`src/rtl/stream_encryptor.sv`:
```
// Purpose: XORs 64-bit plaintext blocks with a 64-bit Fibonacci LFSR keystream on the transmit side.
// Latency: 1 cycle from accept to a registered chiper with chiper_valid; 1 block/cycle sustained.
// Backpressure: plain_ready drops while a held block is stalled or seed_load is asserted; the held block stays stable.
module stream_encryptor #(
  parameter logic [63:0] SEED  = 64'h0000_0000_0000_0001,
  parameter int          CNT_W = 32
) (
  input  logic             clk,
  input  logic             rst,
  input  logic             seed_load,
  input  logic [63:0]      seed_in,
  input  logic [63:0]      plain,
  input  logic             plain_valid,
  output logic             plain_ready,
  output logic [63:0]      chiper,
  output logic             chiper_valid,
  input  logic             chiper_ready,
  output logic [CNT_W-1:0] blk_count,
  output logic             busy
);

  typedef enum logic {
    EMPTY = 1'b0,
    FULL  = 1'b1
  } state_t;

  state_t      state;
  logic [63:0] lfsr;
  logic [63:0] lfsr_next;
  logic [63:0] seed_eff;
  logic        accept;
  logic        deliver;
  logic        seed_take;

  // Fibonacci step with taps 64,63,61,60 (bits 63,62,60,59); an all-zero seed is swapped for SEED to avoid lockup.
  always_comb begin
    lfsr_next = {lfsr[62:0], lfsr[63] ^ lfsr[62] ^ lfsr[60] ^ lfsr[59]};
    seed_eff  = (seed_in == 64'd0) ? SEED : seed_in;
  end

  // Handshake decode: the output slot is free when empty or being drained this cycle;
  // a seed load blocks accepts so the keystream never loads and steps in the same cycle.
  always_comb begin
    plain_ready = !rst && ((state == EMPTY) || chiper_ready) && !seed_load;
    accept      = plain_valid && plain_ready;
    deliver     = (state == FULL) && chiper_ready;
    seed_take   = seed_load && ((state == EMPTY) || chiper_ready);
  end

  // Output-stage FSM with registered chiper/valid/busy, keystream state and block counter.
  always_ff @(posedge clk) begin
    if (rst) begin
      state        <= EMPTY;
      chiper       <= 64'd0;
      chiper_valid <= 1'b0;
      busy         <= 1'b0;
      lfsr         <= SEED;
      blk_count    <= '0;
    end else begin
      if (accept) begin
        // Keystream word is the LFSR state in the accept cycle; step once per block.
        state        <= FULL;
        chiper       <= plain ^ lfsr;
        chiper_valid <= 1'b1;
        busy         <= 1'b1;
        lfsr         <= lfsr_next;
        blk_count    <= blk_count + CNT_W'(1);
      end else begin
        if (deliver) begin
          // Drained with nothing replacing it: chiper keeps its last value.
          state        <= EMPTY;
          chiper_valid <= 1'b0;
          busy         <= 1'b0;
        end
        if (seed_take) begin
          lfsr      <= seed_eff;
          blk_count <= '0;
        end
      end
    end
  end

endmodule

```
`config.mk`:
```
export PLATFORM = ihp-sg13g2
export DESIGN_NAME = stream_encryptor
export DESIGN_NICKNAME = d
export VERILOG_FILES = /design/src/rtl/stream_encryptor.sv
export SDC_FILE = /design/constraint.sdc
export NUM_CORES = 1
export LEC_CHECK = 0
export BUFFER_PORTS_ARGS = -buffer_cell sg13g2_buf_2
export CAP_MARGIN = 30
export CORE_MARGIN = 20
export CORE_UTILIZATION = 45
export CTS_BUF_LIST = sg13g2_buf_4 sg13g2_buf_8
export DETAILED_ROUTE_END_ITERATION = 8
export PLACE_DENSITY = 0.72
export SYNTH_ARGS = -nofsm -noshare
export SYNTH_HDL_FRONTEND = slang
export SYNTH_SLANG_ARGS = --single-unit
```
`constraint.sdc`:
```
create_clock -name clk -period 1.3 [get_ports clk]
set_input_delay 0.13 -clock clk [delete_from_list [all_inputs] [get_ports clk]]
set_output_delay 0.13 -clock clk [all_outputs]
set_load 0.03 [all_outputs]
```
---- Yosys cells after proc, flatten, opt, wreduce, memory -nomap -nowiden ----
Index checks and enable logic that the tools add are counted.
word-level totals
  flip-flop bits (word level) ............. 161
  output and inout bits ................... 99
  input port bits ......................... 133
  word-level logic and storage cells ...... 28
operators by class
  reductions and logical operators ........ 11
  add/subtract/negate cells ............... 1
  bitwise logic cells ..................... 5
  mux-type cells .......................... 7
operators with widths
  cell                                                              number
  64-bit 2-to-1 mux                                                 3
  64-bit zero test                                                  1
  32-bit 2-to-1 mux                                                 2
  64-bit XOR                                                        1
  32-bit by 1-bit adder with 32-bit output (second input constant)  1
  1-bit logical AND                                                 5
  2-bit nonzero test                                                2
  1-bit XOR                                                         3
  1-bit zero test                                                   2
  1-bit 2-to-1 mux                                                  2
  1-bit logical OR                                                  1
  1-bit inverter                                                    1

---- Depth between registers and ports, before layout ----
Gate-level depths: netlist (run 1).
  depth in word-level cells ............... 6
  gate-level depth with buffers ........... 9
  gate-level depth less buffers ........... 5

---- Worst setup path after synthesis (run 1) ----
No wires, ideal clock.
  path kind ............................... register -> register
  start point ............................. register blk_count[0]
  end point ............................... register blk_count[27]
  cell stages (with the launch flop) ...... 8
  setup time .............................. 122 ps
  buffers on the path ..................... 2
  period minus slack after synthesis ...... 1331 ps
  arrival ................................. 1209 ps
  setup slack ............................. -31 ps
  path through ............................ dfrbpq_1 > and3_1 > and4_1 > buf_1 > and3_1 > buf_4 > and3_1 > mux2_1
between the ends
  longest elaborated chain between the ends .. 2
ends and longest elaborated chain
  what                                      RTL line  source
  from (decl)                               18        output logic [CNT_W-1:0] blk_count,
  from (signal assigned)                    67        blk_count <= blk_count + CNT_W'(1);
  32-bit by 1-bit adder with 32-bit output  67
  32-bit 2-to-1 mux                         60        if (accept) begin
Every way passes these cells.
A chain may end at the register's enable or synchronous reset.

---- Worst setup path in the final report (run 1) ----
  start point ............................. register blk_count[13]
  end point ............................... register blk_count[27]
The elaborated chain is that of the path after synthesis.

==> impl_metrics.py, run 1 <==
metrics = {
    "run_status": {
        "violations": "max-fanout violations",
        "status": "finished, violations left",
    },
    "timing": {
        "setup_viol": 0,
        "clock.fmax_ghz": 0.800,
        "drv_fanout": 1,
        "skew_ns": 0.00490,
        "fin_crit_ns": 1.25,
        "holdWs_ns": 0.0298,
        "slew-limit-headroom_pct": 88.1,
        "period_share_pct": 96.2,
        "maxSlewViolCount": 0,
        "hold_viol_final": 0,
        "worstMarginPinSlew_ns": 0.298,
        "rsz0062_at_grt": "true",
    },
    "critical_path": {
        "worstSetupPathType": "flip-flop to flip-flop",
        "crit_required_ns": 1.48,
        "rr_worst_depth": 5,
        "startpoint_type": "flip-flop",
        "path_max_fanout": 5,
        "end_kind": "flip-flop",
        "cp_data_arrival_time_ns": 1.43,
    },
    "grt": {
        "grt_pass1_vias": 7556,
        "overflow": 0,
        "grt_max_degree": 17,
        "grt_usage_pct": 9.66,
        "grt_pass1_wl_mm": 53.1,
        "antenna_found_initial": 0,
    },
    "place": {
        "io_buffers": 231,
        "dp_hpwl_mm": 28.8,
        "dp.cells": 1268,
        "place.gp.congestion": 0.555,
    },
    "clocking": {
        "cts_inserted_buffers": 49,
        "cts.path.max_buffers": 3,
        "cts_max_level": 5,
        "cts_root_buffer": "buf_8",
        "cts.clk_slew.worst_paths_ns": 0.03,
        "cts_tree": "done",
        "clock-sinks": 161,
        "clock_latency_ns": 0.30,
    },
    "synthesis": {
        "ys_seq_area_share_pct": 54.6,
        "yosys_warnings": 1,
        "synth-seq-cells": 161,
        "netlist-cell-type-count": 27,
        "syn_area_per_cell_sq_um": 17.8,
        "syn_inst": 810,
        "syn_area_sq_um": 14500,
    },
    "floorplan": {
        "n_tap_cell": 0,
        "core_area_sq_um": 31100,
        "placementRows": 46,
        "ios": 232,
        "die_area_sq_um": 48100,
        "dieWidth_microns": 219,
        "start_util_pct": 46.4,
        "die_h_microns": 219,
    },
    "power_and_ir_drop": {
        "ir_drop_uv": 17200,
        "leakagePower_nw": 836,
        "p_sw_share_pct": 17.6,
        "pwr-share-clk_pct": 34.1,
        "p_int_mw": 10.2,
        "p_switching_mw": 2.19,
        "seqPwrFrac_pct": 57.6,
        "combPwrFrac_pct": 8.3,
        "pwr_density_cell_nw_per_um2": 632,
    },
    "drt": {
        "vias_per_cell": 5.58,
        "drc": 0,
        "wl_per_cell_microns": 26.6,
        "vias": 7402,
        "firstDrtPassIters": 4,
        "wl_mm": 35.3,
        "postRouteAntennaNets": 0,
        "first_iter_violations": 436,
    },
    "cells_and_area": {
        "diodes": 0,
        "fin_util_pct": 63.1,
        "area_growth_pct": 35.8,
        "finalNonFillerCells": 1327,
        "drive_gt1_share_pct": 25.7,
        "nets": 1460,
    },
    "hold_path": {
        "holdPathStages": 3,
        "holdCritPathClass": "primary input to flip-flop",
    },
    "job": {
        "maxCapViolCount": 0,
    },
}
[state kept, by name, indices dropped and copies added, names as in the netlist]
signal / cells
lfsr: 64
chiper: 64
blk_count: 32
state: 1
[what timing repair did]
action                                  4_1_cts  5_1_grt
gates resized for setup                       1       20
hold endpoints to repair                      0        1
hold buffers                                  0        1
pin swaps                                     1       12
endpoints found under the setup margin        5      112
setup buffers                                 1        6
[worst max-delay path: stages (launching register included)]
cell,delay [ns]
dfrbpq_2,0.19
nand4_1,0.19
nor4_2,0.25
and3_2,0.22
and3_1,0.13
mux2_1,0.16
[final timing paths]
check | startpoint | endpoint | slack (ns)
setup reg to reg | blk_count[13] | blk_count[27] | 0.05
hold / removal | plain[32] | chiper[32] | 0.03
setup / recovery | blk_count[13] | blk_count[27] | 0.05
hold reg to reg | chiper[48] | chiper[48] | 0.29
[logic make-up (layout without fill, tap and decap cells)]
group | after synthesis | after routing | synth area share, %
AO/OA/AOI/OAI | 229 | 229 | 15.2
multiplexers | 10 | 10 | 1.26
buffers and inverters | 78 | 435 | 4.11
AND/OR/NAND/NOR | 263 | 263 | 18.0
flip-flops | 161 | 161 | 54.6
other | 1 | 161 | 0.0502
XOR/XNOR | 68 | 68 | 6.83
[cell usage in the layout (no fill, tap or decap), types with 15 or more instances in the layout]
| master | n |
|---|---|
| a21oi_1 | 85 |
| a22oi_1 | 63 |
| and2_1 | 15 |
| buf_1 | 97 |
| buf_2 | 261 |
| buf_8 | 54 |
| dfrbpq_1 | 152 |
| nand2_1 | 74 |
| nand3_1 | 16 |
| nand3b_1 | 70 |
| nand4_1 | 25 |
| nor2_1 | 18 |
| nor4_1 | 18 |
| o21ai_1 | 80 |
| tiehi | 161 |
| xnor2_1 | 68 |
[through the flow]
stage,worst slack (ns),cell area (sq um),setup TNS [ns],total power [mW]
floorplan,0.00243,15600,0,7.74
global placement,-0.0451,18300,-0.0451,8.19
detailed placement,-0.0166,18300,-0.0496,8.21
CTS,0.0119,19500,0,12.5
global route,-0.0114,19600,-0.0189,12.8
finish,0.0495,19600,0,12.4
[layout make-up]
| type | count | area (sq um) |
|---|---|---|
| clock inverters | 2 | 10.9 |
| inverters | 10 | 54.4 |
| multi-input cells | 570 | 5990 |
| clock buffers | 49 | 1160 |
| fillers | 1611 | 11500 |
| tie cells | 161 | 1170 |
| repair buffers | 374 | 3350 |
| flip-flops and latches | 161 | 7900 |
[metal layers]
metal | GRT usage, % | share of wire, % | routed length, microns | up-vias
Metal3 | 15.3 | 45 | 15800 | 181
Metal1 | - | - | - | 3914
Metal4 | 0.147 | 2.8 | 972 | 0
Metal5 | 0 | 0 | 0 | -
Metal2 | 24.2 | 53 | 18600 | 3307
[power groups by stage]
| stage | Clock (mW) | Sequential [mW] | Combinational (mW) |
|---|---|---|---|
| 2_1_floorplan | 0 | 7.28 | 0.460 |
| 3_3_place_gp | 0 | 7.19 | 0.998 |
| 3_5_place_dp | 0 | 7.20 | 1.01 |
| 4_1_cts | 4.30 | 7.14 | 1.02 |
| 5_1_grt | 4.52 | 7.16 | 1.13 |
| 6_report | 4.24 | 7.14 | 1.03 |
[cells in the mapped netlist]
| cell type | number | share of area, % |
|---|---|---|
| nor2_1 | 19 | 0.95 |
| nor4_1 | 19 | 1.4 |
| nand3_1 | 16 | 1.0 |
| or4_1 | 1 | 0.10 |
| inv_1 | 10 | 0.38 |
| nand4_1 | 25 | 1.9 |
| dfrbpq_1 | 161 | 55 |
| tiehi | 1 | 0.050 |
| and2_1 | 15 | 0.94 |
| or3_1 | 3 | 0.26 |
| or2_1 | 5 | 0.31 |
| a22oi_1 | 63 | 4.7 |
| nand2_1 | 74 | 3.7 |
| nand2b_1 | 6 | 0.38 |
| a21oi_1 | 85 | 5.3 |
| nand3b_1 | 70 | 6.2 |
| o21ai_1 | 80 | 5.0 |
| buf_2 | 17 | 1.1 |
| nor4_2 | 1 | 0.15 |
| and3_1 | 4 | 0.35 |
| and4_1 | 1 | 0.10 |
| buf_1 | 49 | 2.5 |
| nor3_1 | 4 | 0.25 |
| a21o_1 | 1 | 0.088 |
| buf_4 | 2 | 0.20 |
| mux2_1 | 10 | 1.3 |
| xnor2_1 | 68 | 6.8 |
No activity file was read; power rests on OpenSTA's default activity.
==> run 2: changes to the inputs <==
--- a/config.mk
+++ b/config.mk
@@ -6,7 +6,7 @@
 export NUM_CORES = 1
 export LEC_CHECK = 0
 export BUFFER_PORTS_ARGS = -buffer_cell sg13g2_buf_2
-export CAP_MARGIN = 30
+export CAP_MARGIN = 15
 export CORE_MARGIN = 20
 export CORE_UTILIZATION = 45
 export CTS_BUF_LIST = sg13g2_buf_4 sg13g2_buf_8
==> constraint.sdc (replaced) <==
create_clock -name clk -period 1.3 [get_ports clk]
set_input_delay 0 -clock clk [delete_from_list [all_inputs] [get_ports clk]]
set_output_delay 0 -clock clk [all_outputs]
set_load 0.03 [all_outputs]
==> run 2 against run 1 <==
The flow still finishes with violations (max-fanout violations). Largest power group unchanged. Fmax is 3.5% lower. Cell area is 11% higher. Sequential power barely moved. Routed wire length is 15% higher.
==> impl_metrics.py, run 2 (synthesized netlist as in run 1, its figures left out) <==
metrics = {
    "cells_and_area": {
        "finalNonFillerCells": 1452,
        "area_growth_pct": 50.8,
        "num-fill-cells": 1370,
        "top_regs": "chiper (64), lfsr (64), blk_count (32)",
        "drive_gt1_share_pct": 23.4,
        "final_common_cell": "buf_2",
        "diodes": 0,
        "final_cell_area_sq_um": 21800,
        "final_cell_mix": "253 x buf_2, 161 x tiehi, 153 x dfrbpq_1",
        "nets": 1584,
    },
    "floorplan": {
        "die_area_sq_um": 48100,
        "ios": 232,
        "placementRows": 46,
        "core_area_sq_um": 31100,
        "start_util_pct": 46.4,
        "die_h_microns": 219,
        "n_tap_cell": 0,
        "dieWidth_microns": 219,
    },
    "timing": {
        "worstMarginPinSlew_ns": 0.393,
        "worst_slack_ns": 0.00369,
        "maxSlewViolCount": 0,
        "rsz0062_at_grt": "true",
        "hold_viol_final": 0,
        "drv_fanout": 1,
        "fin_crit_ns": 1.30,
        "skew_ns": 0.00862,
        "final.setup.tns_ns": 0,
        "period_share_pct": 99.7,
        "slew-limit-headroom_pct": 84.3,
        "clock.fmax_ghz": 0.771,
        "setup_viol": 0,
    },
    "clocking": {
        "cts.clk_slew.worst_paths_ns": 0.03,
        "clock_latency_ns": 0.31,
        "cts_tree": "done",
        "cts_max_level": 5,
        "clock-sinks": 161,
        "cts_root_buffer": "buf_8",
        "cts.path.max_buffers": 3,
        "cts_inserted_buffers": 49,
    },
    "critical_path": {
        "startpoint_type": "flip-flop",
        "path_max_fanout": 5,
        "cp_data_arrival_time_ns": 1.48,
        "end_kind": "flip-flop",
        "crit_required_ns": 1.48,
        "worstSetupPathType": "flip-flop to flip-flop",
        "ff2ff_setup_slack_ns": 0.004,
    },
    "grt": {
        "antenna_found_initial": 0,
        "grtUsagemetal2_pct": 28.9,
        "grt_pass1_wl_mm": 60.2,
        "grt_pass1_vias": 8402,
        "grt_max_degree": 17,
        "grt_use_metal4_pct": 0.533,
        "overflow": 0,
        "grt_usage_pct": 10.9,
        "grt.busiest_layer": "Metal2",
        "use_metal3_pct": 15.9,
    },
    "hold_path": {
        "holdCritPathClass": "primary input to flip-flop",
    },
    "place": {
        "dp.cells": 1263,
        "placed_area_sq_um": 18300,
        "dp_slack_ns": -0.182,
        "io_buffers": 231,
        "place.gp.congestion": 0.561,
        "dp_hpwl_mm": 28.8,
    },
    "run_status": {
        "violations": "max-fanout violations",
        "status": "finished, violations left",
    },
    "drt": {
        "vias_per_cell": 5.70,
        "postRouteAntennaNets": 0,
        "metal4_length_mm": 2.04,
        "wl_mm": 40.5,
        "drc": 0,
        "firstDrtPassIters": 5,
        "wl_per_cell_microns": 27.9,
        "vias": 8279,
        "wl_metal3_mm": 16.5,
        "first_iter_violations": 455,
        "wirelength_metal2_mm": 22.0,
    },
    "job": {
        "maxCapViolCount": 0,
    },
    "power_and_ir_drop": {
        "leakagePower_nw": 765,
        "ir_drop_uv": 12600,
        "total_power_mw": 12.7,
        "pwr_density_cell_nw_per_um2": 584,
    },
}
==> run 2: critical path: stages (launching register included) <==
cell,delay [ns]
dfrbpq_1,0.19
nand4_1,0.14
buf_2,0.12
nor4_2,0.22
and3_2,0.22
and3_1,0.14
mux2_1,0.16
==> run 2: through the flow <==
stage / hold slack (ns) / utilization [%]
6_report: 0.0437 / 70.0
5_1_grt: 0.0435 / 70.0
4_1_cts: 0.0271 / 69.3
3_5_place_dp: 0.207 / 58.7
3_3_place_gp: 0.204 / 58.6
2_1_floorplan: 0.139 / -
==> run 2: path summary, 6_finish.rpt <==
check,start,endpoint,cells past startpoint
max,blk_count[13],blk_count[27],6
min,rst,blk_count[17],3
max reg2reg,blk_count[13],blk_count[27],6
min reg2reg,chiper[29],chiper[29],2
==> run 2: repair_timing <==
item	4_1_cts	5_1_grt
pin swaps	2	15
endpoints found under the setup margin	16	101
hold buffers	128	0
endpoints found under the hold margin	128	0
gates resized for setup	6	34
setup buffers	2	8
==> run 2: metal layers <==
metal	up-vias	part of all wire [%]
Metal5	-	0
Metal4	0	5.0
Metal3	290	41
Metal2	3828	54
Metal1	4161	-
==> run 2: area by class of cell <==
| cell class | instances | area [sq um] | area share, % |
|---|---|---|---|
| clock inverter | 3 | 16.3 | 0.0749 |
| inverter | 10 | 54.4 | 0.250 |
| clock buffer | 49 | 1160 | 5.30 |
| multi-input combinational | 570 | 5980 | 27.4 |
| sequential | 161 | 7900 | 36.2 |
| tie | 161 | 1170 | 5.36 |
| timing repair buffer | 498 | 5520 | 25.3 |
==> run 2: power breakdown <==
group,switching [mW],internal (mW)
Clock,1.50,2.76
Sequential,0.128,7.02
Combinational,0.666,0.662
==> run 3: changes to the inputs <==
--- a/config.mk
+++ b/config.mk
@@ -5,13 +5,14 @@
 export SDC_FILE = /design/constraint.sdc
 export NUM_CORES = 1
 export LEC_CHECK = 0
+export ABC_AREA = 1
 export BUFFER_PORTS_ARGS = -buffer_cell sg13g2_buf_2
 export CAP_MARGIN = 15
 export CORE_MARGIN = 20
 export CORE_UTILIZATION = 45
 export CTS_BUF_LIST = sg13g2_buf_4 sg13g2_buf_8
 export DETAILED_ROUTE_END_ITERATION = 8
-export PLACE_DENSITY = 0.72
+export PLACE_DENSITY = 0.73
 export SYNTH_ARGS = -nofsm -noshare
 export SYNTH_HDL_FRONTEND = slang
 export SYNTH_SLANG_ARGS = --single-unit
==> run 3 against run 2 <==
The run ends with max-fanout violations, negative setup slack unresolved. Flip-flop and latch count stayed put. Critical path type unchanged. Power rose by 0.20%. Worst setup slack worse by 0.97 ns. Worst hold slack lost 0.013 ns. Via count grew 0.50%. First-iteration DRC count rose by 21%. Die area shrank 2.8%. Largest cell class unchanged. Global-route usage increased by 0.25 points. Routed wire length shrank 1.1%.
==> impl_metrics.py, run 3 <==
metrics = {
    "run_status": {
        "status": "finished, violations left",
        "violations": "max-fanout violations, negative setup slack",
    },
    "drt": {
        "vias": 8320,
        "metal4_length_mm": 2.14,
        "firstDrtPassIters": 5,
        "drc": 0,
        "wirelength_metal2_mm": 21.6,
        "vias_per_cell": 5.55,
        "first_iter_violations": 549,
        "wl_per_cell_microns": 26.7,
        "postRouteAntennaNets": 0,
        "wl_metal3_mm": 16.3,
        "wl_mm": 40.1,
    },
    "cells_and_area": {
        "num-fill-cells": 1244,
        "final_cell_mix": "267 x buf_2, 161 x tiehi, 156 x dfrbpq_1",
        "finalNonFillerCells": 1499,
        "nets": 1631,
        "final_common_cell": "buf_2",
        "top_regs": "chiper (64), lfsr (64), blk_count (32)",
        "regArea_sq_um": 7900,
        "area_growth_pct": 56.5,
        "multi_input_area_sq_um": 5600,
        "drive_gt1_share_pct": 26.5,
        "diodes": 0,
    },
    "critical_path": {
        "r2r_end": "blk_count[31]",
        "startpoint_type": "flip-flop",
        "critical_path_buf_inv_count": 3,
        "slowest_stage": "dfrbpq_2",
        "slowest_delay_ns": 0.18,
        "r2r-start": "blk_count[1]",
        "critPathTopFamily": "simple AND/OR/NAND/NOR gates",
        "cp_data_arrival_time_ns": 2.46,
        "crit_top_cell": "nor3_2",
        "path_max_fanout": 2,
        "end_kind": "flip-flop",
        "ff2ff_setup_slack_ns": -0.96,
        "crit_required_ns": 1.50,
        "worstSetupPathType": "flip-flop to flip-flop",
        "rr_worst_depth": 18,
        "crit_chain": "nand2_2 > nor3_2 > nand4_1 > nor3_2 > nand4_1 > nor3_2 > nand4_1 > buf_2 > nor3_2 > nand4_1 > buf_2 > nor3_2 > nand3_1 > nor3_2 > nand3_1 > buf_1 > a21oi_1 > nor2_1",
    },
    "floorplan": {
        "ios": 232,
        "n_tap_cell": 0,
        "start_util_pct": 46.7,
        "placementRows": 45,
        "die_area_sq_um": 46700,
        "core_area_sq_um": 29900,
        "dieWidth_microns": 216,
        "die_h_microns": 216,
    },
    "power_and_ir_drop": {
        "pwr-share-clk_pct": 33.5,
        "combPwrFrac_pct": 10.3,
        "p_int_mw": 10.4,
        "leakagePower_nw": 691,
        "p_sw_share_pct": 18.3,
        "seqPwrFrac_pct": 56.1,
        "pwr_density_cell_nw_per_um2": 584,
        "total_power_mw": 12.8,
        "ir_drop_uv": 9200,
        "p_switching_mw": 2.33,
    },
    "synthesis": {
        "synth_common_cells": "161 x dfrbpq_1, 124 x nand2_1, 98 x a21oi_1, 67 x xnor2_1, 64 x a22oi_1",
        "synth-compound-area-share_pct": 17.6,
        "yosys_warnings": 1,
        "yosysTopAreaCell": "dfrbpq_1",
        "synthXorXnorAreaFrac_pct": 6.96,
        "syn_area_sq_um": 14000,
        "synth-seq-cells": 161,
        "syn_inst": 808,
        "netlist-cell-type-count": 22,
        "syn_area_per_cell_sq_um": 17.3,
        "synth_comb_area_leader": "compound AO/OA/AOI/OAI gates",
        "ys_seq_area_share_pct": 56.5,
        "synth_top_flop_cell": "dfrbpq_1",
        "synthTopCellsByArea": "dfrbpq_1 56%, xnor2_1 7.0%, nand2_1 6.4%",
        "synthSimpleGateAreaFrac_pct": 14.1,
        "synth.most_common_cell": "dfrbpq_1",
        "synth.top_cell.area_share_pct": 56.5,
        "synth_mux_area_share_pct": 0,
    },
    "clocking": {
        "cts_inserted_buffers": 49,
        "clock-sinks": 161,
        "cts_root_buffer": "buf_8",
        "cts_max_level": 5,
        "cts.path.max_buffers": 3,
        "cts.clk_slew.worst_paths_ns": 0.03,
        "cts_tree": "done",
        "clock_latency_ns": 0.31,
    },
    "place": {
        "dp.cells": 1289,
        "io_buffers": 231,
        "place.gp.congestion": 0.580,
        "dp_hpwl_mm": 28.4,
    },
    "hold_path": {
        "holdCritPathClass": "primary input to flip-flop",
        "hold_start": "seed_in[0]",
        "holdPathStages": 4,
        "hold_end": "lfsr[0]",
    },
    "timing": {
        "period_share_pct": 174,
        "drv_fanout": 1,
        "clock.fmax_ghz": 0.442,
        "fin_crit_ns": 2.26,
        "setup_viol": 24,
        "hold_viol_final": 0,
        "maxSlewViolCount": 0,
        "slew-limit-headroom_pct": 91.4,
        "skew_ns": 0.00827,
        "rsz0062_at_grt": "true",
        "worstMarginPinSlew_ns": 0.216,
        "worst_slack_ns": -0.965,
    },
    "grt": {
        "overflow": 0,
        "antenna_found_initial": 0,
        "grt_max_degree": 17,
        "grt_pass1_vias": 8390,
        "grtUsagemetal2_pct": 29.5,
        "grt_usage_pct": 11.2,
        "grt_pass1_wl_mm": 60.4,
        "use_metal3_pct": 16.1,
        "grt_use_metal4_pct": 0.803,
        "grt.busiest_layer": "Metal2",
    },
    "job": {
        "maxCapViolCount": 0,
    },
}
==> run 3: how the worst max path moves through the flow <==
stage	depth (start not counted)	end	start
detailed placement	16	blk_count[31]	blk_count[2]
finish	18	blk_count[31]	blk_count[1]
global placement	16	blk_count[29]	blk_count[2]
floorplan	16	blk_count[31]	blk_count[0]
global route	18	blk_count[31]	blk_count[1]
CTS	17	blk_count[31]	blk_count[1]
==> run 3: layout make-up <==
class,count,area share (%)
clock buffers,49,5.29
clock inverters,3,0.0747
inverters,38,1.03
multi-input cells,545,25.6
flip-flops and latches,161,36.1
tie cells,161,5.34
repair buffers,542,26.5
==> run 3: cells by family (layout without fill, tap and decap cells) <==
| kind of cell | count (synthesis) | after routing |
|---|---|---|
| other cells | 1 | 161 |
| simple gates | 234 | 234 |
| buf+inv | 101 | 632 |
| compound gates | 244 | 244 |
| xor+xnor | 67 | 67 |
| flops | 161 | 161 |
==> run 3: power groups by stage <==
stage          registers, mW  logic (mW)  clock network, mW
4_1_cts                 7.16        1.28               4.30
6_report                7.17        1.32               4.28
3_5_place_dp            7.22        1.03                  0
2_1_floorplan           7.30       0.480                  0
5_1_grt                 7.18        1.42               4.53
3_3_place_gp            7.21        1.01                  0
==> run 3: worst register-to-register path, delay by kind of cell, from the launching register on <==
kind,cells,stage delay [ns]
AOI/OAI and AO/OA,1,0.07
buffers and inverters,3,0.33
DFF,1,0.18
and+or+nand+nor,14,1.58
==> run 3: per-layer routing <==
metal   vias up  share of wire (%)
Metal1     4210                  -
Metal2     3770                 54
Metal3      338                 41
Metal4        2                5.3
Metal5        -              0.017
==> run 3: stage by stage <==
step | TNS (ns) | instance area (sq um) | utilization, % | hold slack, ns | setup WS [ns]
floorplan | -10.24 | 15400 | - | 0.0496 | -1.01
global placement | -8.79 | 18200 | 60.9 | 0.204 | -0.801
detailed placement | -10.18 | 18200 | 60.9 | 0.206 | -0.912
CTS | -12.91 | 21700 | 72.6 | 0.0173 | -0.894
global route | -18.49 | 21900 | 73.2 | 0.0301 | -1.15
finish | -15.09 | 21900 | 73.2 | 0.0303 | -0.965
==> run 3: what timing repair did <==
action,in CTS,in global routing
hold buffers,128,0
setup endpoints to repair,29,75
hold endpoints to repair,128,0
setup buffers,28,9
cloned,0,0
resized for setup,17,31
pin swaps,7,15
